[config.mk]
export PLATFORM = ihp-sg13g2
export DESIGN_NAME = usb_bus_state_ctrl
export DESIGN_NICKNAME = d
export VERILOG_FILES = /design/src/rtl/usb_bus_state_ctrl.sv
export SDC_FILE = /design/constraint.sdc
export NUM_CORES = 1
export LEC_CHECK = 0
export ABC_AREA = 1
export BUFFER_PORTS_ARGS = -buffer_cell sg13g2_buf_2
export CORE_AREA = 18 18 126 103
export DETAILED_ROUTE_END_ITERATION = 7
export DIE_AREA = 0 0 144 121
export PLACE_DENSITY = 0.51
export SYNTH_ARGS = -nofsm -noshare
export SYNTH_HDL_FRONTEND = slang
export SYNTH_SLANG_ARGS = --single-unit
[constraint.sdc]
create_clock -name clk -period 1.7 [get_ports clk]
set_input_delay 0.085 -clock clk [delete_from_list [all_inputs] [get_ports clk]]
set_output_delay 0.085 -clock clk [all_outputs]
set_load 0.02 [all_outputs]
[src/rtl/usb_bus_state_ctrl.sv]
// Device-side USB full-speed bus event controller.
// Synchronizes and debounces the decoded line state, times SE0 and J runs,
// and sequences ACTIVE / BUS_RESET / SUSPEND / RESUME for the receiver.
module usb_bus_state_ctrl #(
  parameter int unsigned FILT_CYCLES    = 2,
  parameter int unsigned RESET_CYCLES   = 120,
  parameter int unsigned SUSPEND_CYCLES = 144000,
  parameter int unsigned CNT_W          = 18
) (
  input  logic       clk,
  input  logic       rst,
  input  logic [1:0] usb_line_state,
  output logic [1:0] line_filt_o,
  output logic [1:0] bus_state_o,
  output logic       rx_en_o,
  output logic       bus_reset_o,
  output logic       suspend_o,
  output logic       resume_o,
  output logic       se1_err_o
);

  localparam int unsigned FCW = $clog2(FILT_CYCLES + 1);

  localparam logic [1:0] LineSe0 = 2'b00;
  localparam logic [1:0] LineJ   = 2'b01;
  localparam logic [1:0] LineK   = 2'b10;
  localparam logic [1:0] LineSe1 = 2'b11;

  // "Held N" is detected as the run counter sitting at N-1.
  localparam logic [CNT_W-1:0] ResetHeld   = CNT_W'(RESET_CYCLES - 1);
  localparam logic [CNT_W-1:0] SuspendHeld = CNT_W'(SUSPEND_CYCLES - 1);
  localparam logic [FCW-1:0]   FiltDone    = FCW'(FILT_CYCLES);

  typedef enum logic [1:0] {
    StActive   = 2'd0,
    StBusReset = 2'd1,
    StSuspend  = 2'd2,
    StResume   = 2'd3
  } bus_state_e;

  logic [1:0]       sync1_q, sync2_q;
  logic [1:0]       line_filt_q, line_filt_d;
  logic [1:0]       cand_q, cand_d;
  logic [FCW-1:0]   filt_cnt_q, filt_cnt_d;
  logic [CNT_W-1:0] cnt_q, cnt_d;
  bus_state_e       state_q, state_d;
  logic             rx_en_q, rx_en_d;
  logic             bus_reset_q, bus_reset_d;
  logic             suspend_q, suspend_d;
  logic             resume_q, resume_d;
  logic             se1_err_q, se1_err_d;

  // Debounce: count consecutive cycles of one value that differs from the filtered state.
  always_comb begin
    line_filt_d = line_filt_q;
    cand_d      = cand_q;
    filt_cnt_d  = filt_cnt_q;
    if (sync2_q == line_filt_q) begin
      filt_cnt_d = '0;
    end else if (filt_cnt_q != '0 && sync2_q != cand_q) begin
      // A different new value restarts the count; this cycle already counts once.
      filt_cnt_d = FCW'(1);
      cand_d     = sync2_q;
    end else if (filt_cnt_q + FCW'(1) == FiltDone) begin
      line_filt_d = sync2_q;
      filt_cnt_d  = '0;
    end else begin
      filt_cnt_d = filt_cnt_q + FCW'(1);
      cand_d     = sync2_q;
    end
  end

  // Run counter: restarts on every filtered change, saturates instead of wrapping.
  always_comb begin
    cnt_d = cnt_q;
    if (line_filt_d != line_filt_q) begin
      cnt_d = '0;
    end else if (cnt_q != '1) begin
      cnt_d = cnt_q + CNT_W'(1);
    end
  end

  // Synchronizer, filter and run counter registers.
  always_ff @(posedge clk) begin
    if (rst) begin
      sync1_q     <= LineJ;
      sync2_q     <= LineJ;
      line_filt_q <= LineJ;
      cand_q      <= LineJ;
      filt_cnt_q  <= '0;
      cnt_q       <= '0;
    end else begin
      sync1_q     <= usb_line_state;
      sync2_q     <= sync1_q;
      line_filt_q <= line_filt_d;
      cand_q      <= cand_d;
      filt_cnt_q  <= filt_cnt_d;
      cnt_q       <= cnt_d;
    end
  end

  // Link-state transitions, judged on the current filtered line and run count.
  always_comb begin
    state_d = state_q;
    unique case (state_q)
      StActive: begin
        if (line_filt_q == LineSe0 && cnt_q == ResetHeld) begin
          state_d = StBusReset;
        end else if (line_filt_q == LineJ && cnt_q == SuspendHeld) begin
          state_d = StSuspend;
        end
      end
      StBusReset: begin
        if (line_filt_q != LineSe0) state_d = StActive;
      end
      StSuspend: begin
        if (line_filt_q == LineK) begin
          state_d = StResume;
        end else if (line_filt_q == LineSe0 && cnt_q == ResetHeld) begin
          state_d = StBusReset;
        end
      end
      StResume: begin
        if (line_filt_q != LineK) state_d = StActive;
      end
    endcase
  end

  // Output next-values derived from the next state so they register alongside it.
  always_comb begin
    rx_en_d     = (state_d == StActive);
    bus_reset_d = (state_d == StBusReset) && (state_q != StBusReset);
    suspend_d   = (state_d == StSuspend);
    resume_d    = (state_d == StResume) && (state_q == StSuspend);
    se1_err_d   = (line_filt_d == LineSe1) && (line_filt_q != LineSe1);
  end

  // State and output registers.
  always_ff @(posedge clk) begin
    if (rst) begin
      state_q     <= StActive;
      rx_en_q     <= 1'b1;
      bus_reset_q <= 1'b0;
      suspend_q   <= 1'b0;
      resume_q    <= 1'b0;
      se1_err_q   <= 1'b0;
    end else begin
      state_q     <= state_d;
      rx_en_q     <= rx_en_d;
      bus_reset_q <= bus_reset_d;
      suspend_q   <= suspend_d;
      resume_q    <= resume_d;
      se1_err_q   <= se1_err_d;
    end
  end

  assign line_filt_o = line_filt_q;
  assign bus_state_o = state_q;
  assign rx_en_o     = rx_en_q;
  assign bus_reset_o = bus_reset_q;
  assign suspend_o   = suspend_q;
  assign resume_o    = resume_q;
  assign se1_err_o   = se1_err_q;

endmodule

Yosys cells after proc, flatten, opt, wreduce, memory -nomap -nowiden:

Index checks and enable logic that the tools add are counted.

* register bits after elaboration: 35
* bits of input ports: 4
* output and inout bits: 9
* word-level logic and storage cells: 65

* add/subtract/negate cells: 2
* eq/ne operators: 20
* mux-type cells: 14
* bitwise gates (word level): 1
* reduce and logical (&&, ||, !) cells: 15

Operators with widths (number)
* 2-to-1 mux 2 bit: 11
* adder 18 x 1 -> 18 bit, second input constant: 1
* equality test 18 bit, second input constant: 1
* equality test 18 x 7 -> 1 bit, second input constant: 1
* inequality test 18 bit, second input constant: 1
* equality test 2 bit, second input constant: 7
* case mux 2 bit (4 select lines): 1
* equality test 2 x 1 -> 1 bit, second input constant: 3
* logical AND 1 bit: 6
* logical NOT 2 bit: 3
* inequality test 2 bit, second input constant: 3
* inequality test 2 bit: 2
* nonzero test 2 bit: 2
* OR reduction 2 bit: 2
* OR reduction 4 bit: 1
* adder 2 x 1 -> 2 bit, second input constant: 1
* equality test 2 bit: 1
* 2-to-1 mux 1 bit: 2
* inequality test 2 x 1 -> 1 bit, second input constant: 1
* AND reduction 2 bit: 1
* NOT 1 bit: 1

Longest topological paths before layout:

* word-level depth: 7
* mapped depth: 10
* depth with buffers taken out: 10

Worst setup path before layout:

OpenSTA, ideal clock, no wires.

* path kind: register -> register
* start point: reg cnt_q[0]
* end point: reg cnt_q[6]
* setup time: 122 ps
* arrival time: 1119 ps
* data required time: 1578 ps
* setup slack: 459 ps
* stages on the path, launching flop included: 11
* buffers on the path: 2
* clock period less this slack: 1241 ps
* cells stage by stage: dfrbpq_1 nand2_2 nor3_2 nand4_1 nor3_2 nand3_1 buf_4 buf_16 nand3_1 nand2_2 a21oi_2

* longest elaborated chain between the ends: 1
* elaborated cells on any way between the ends: 2
* those cells by class: 1 x add/sub; 1 x eq/ne

RTL lines
* start, declared: RTL line 45 `logic [CNT_W-1:0] cnt_q, cnt_d;`
* start signal, assigned: RTL line 98 `cnt_q <= cnt_d;`
* adder 18 x 1 -> 18 bit / inequality test 18 bit (equally long branches): RTL line 79, 78

Parallel ways exist; a longest one is shown, timed or not.
A chain may end at the register's enable or synchronous reset.

Final worst setup path:

* start point: reg cnt_q[0]
* end point: reg cnt_q[1]

The elaborated chain is that of the path after synthesis.

==> impl_metrics.tcl <==
set metrics [dict create \
    ant_nets 0 \
    drv_fanout 0 \
    wl_per_cell_um 17.73 \
    wl_metal2_mm 2.313 \
    yosys_warnings 1 \
    rsz0062_at_grt "false" \
    final_cell_mix "inv_1, dfrbpq_1, tiehi" \
    cts-root-buf "buf_4" \
    crit_path_end_kind "flip-flop" \
    dr_wl_metal3_mm 2.228 \
    drv_cap 0 \
    power.leakage_nw 342.5 \
    io_buffers 12 \
    taps 0 \
    max_stage_delay_ps 200 \
    path_buf_inv 3 \
    viasPerCell 5.062 \
    dp_hpwl_mm 3.346 \
    ys_seq_elements 35 \
    outcome "finished, final reports clean" \
    antenna_cells 0 \
    ir_worst_vdd_uv 4412 \
    ys_types 24 \
    clock_skew_ps 6.226 \
    dieArea_sq_um 17420 \
    drv_slew 0 \
    tightest_slew_ps 268.1 \
    syn_area_sq_um 3084 \
    tns_ps 0 \
    remaining_drc_errors 0 \
    grt_overflow 0 \
    clockBufferDepth 2 \
    antenna_found_initial 0 \
    htreeDepth 3 \
    drive_above_1_share_pct 12.06 \
    power_mw 1.609 \
    metal4_length_um 14 \
    hp-class "in2reg" \
    die_y_um 121 \
    required_ps 1800 \
    core_area_sq_um 8941 \
    start_kind "flip-flop" \
    drt_wl_total_mm 4.556 \
    vias 1301 \
    firstDrtPassIters 4 \
    final_nets 258 \
    gp_congestion 0.4588 \
    initial_core_util_pct 34.50 \
    numCtsBuffers 9 \
    cp_max_fo 6 \
    cp_top_family "simple AND/OR/NAND/NOR gates" \
    arrival_ps 1580 \
    clkSinkCount 35 \
    num_rows 22 \
    cts_tree "built" \
    grt_pass1_vias 1364 \
    io_pins 13 \
    achievable-frequency_mhz 676.8 \
    chipWidth_um 144 \
    slowest_stage "dfrbpq_1" \
    ys_seq_area_share_pct 55.59 \
    power.density_nw_per_um2 447.2 \
    drtIter0Drc 64 \
    finalHoldViolCount 0 \
    crit_chain "nand2_2, nor3_2, nand4_1, buf_4, nor3_2, nand3_1, buf_4, buf_1, nand2b_2, nand2_1, nor2_1" \
    fin_crit_ps 1478 \
    syn_to_final_growth_pct 16.65 \
    grt_max_degree 9 \
    synthCells 193 \
    clkLatencyLatePin_ps 230 \
    relSlewSlack_pct 89.31 \
    setup_viol 0 \
    cts.clk_slew.worst_paths_ps 40 \
    topRoutingLayerUsed "Metal4" \
    gr-usage-all-layers_pct 4.083 \
    crit_type "reg2reg" \
    grt_pass1_wl_mm 7.646 \
    post-route-period-util_pct 86.92 \
    postSynthAreaPerCell_sq_um 15.98 \
]
## final cells by class
class                   count  area, sq um
multi-input cells         123         1118
tie cells                  35        254.0
clock inverters             5        27.22
clock buffers               9        130.6
repair buffers             20        190.5
flip-flops and latches     35         1715
fillers                   581         5343
inverters                  30        163.3
## cells in the mapped netlist
cell,n,area share (%)
nand3b_1,1,0.41
and2_1,2,0.59
a21oi_1,20,5.9
nand2_2,4,1.4
nor4_1,3,1.1
nor2_1,17,4.0
nor3_2,2,1.1
buf_1,1,0.24
a21oi_2,1,0.47
buf_16,1,1.5
inv_1,30,5.3
xnor2_1,3,1.4
nand3_1,8,2.4
dfrbpq_1,35,56
nand4_1,8,2.8
nor2b_1,10,2.9
o21ai_1,7,2.1
nand2_1,25,5.9
nand2b_1,5,1.5
nor3_1,5,1.5
tiehi,1,0.24
xor2_1,1,0.47
buf_4,2,0.94
nand2b_2,1,0.47
## logic make-up after synthesis
logic type             after synthesis  share of synthesized area (%)
XOR/XNOR                             4                          1.882
flip-flops                          35                          55.59
AND/OR/NAND/NOR                     91                          25.94
AO/OA/AOI/OAI                       28                          8.412
buffers and inverters               34                          7.941
other                                1                         0.2353
## layer usage
layer	track usage (%)	vias up
Metal3	7.253	4
Metal4	0	0
Metal2	9.376	552
Metal1	-	745
Metal5	0	-
## metrics by stage
step	hold WS [ps]	area [sq um]	setup slack (ps)	util (%)	std cells
final	14.85	3598	222.4	40.24	257
after global routing	2.915	3598	80.11	40.24	257
after CTS	4.305	3569	68.70	39.91	255
after detailed placement	241.0	3395	145.2	37.97	240
after global placement	238.6	3395	244.3	37.97	240
after floorplan	175.1	3331	458.9	-	227
## what timing repair did
item | 4_1_cts | 5_1_grt
hold buffers | 1 | 0
setup buffers | 0 | 2
endpoints found under the hold margin | 1 | 0
resized for setup | 0 | 0
setup endpoints to repair | 0 | 13
## power by group
group          switching, mW  internal (mW)  total (mW)
combinational         0.0457         0.0269      0.0727
clock                  0.196          0.202       0.399
sequential           0.00960           1.13        1.14
## flip-flops by register name, indices dropped and copies added, names as in the netlist
| register | count |
|---|---|
| sync2_q | 2 |
| se1_err_o | 1 |
| sync1_q | 2 |
| cnt_q | 18 |
| resume_o | 1 |
| bus_reset_o | 1 |
| bus_state_o | 2 |
| rx_en_o | 1 |
| suspend_o | 1 |
| filt_cnt_q | 2 |
| line_filt_o | 2 |
| cand_q | 2 |
## final timing paths
check / startpoint / endpoint / slack (ps) / cells after the start
hold reg to reg: filt_cnt_q[0]$_SDFF_PP0_ / filt_cnt_q[1]$_SDFF_PP0_ / 250 / 1
setup reg to reg: cnt_q[0]$_SDFFE_PP0P_ / cnt_q[1]$_SDFFE_PP0P_ / 220 / 11
setup / recovery: cnt_q[0]$_SDFFE_PP0P_ / cnt_q[1]$_SDFFE_PP0P_ / 220 / 11
hold / removal: usb_line_state[0] / sync1_q[0]$_SDFF_PP1_ / 10 / 2
No activity file was read; power rests on OpenSTA's default activity.
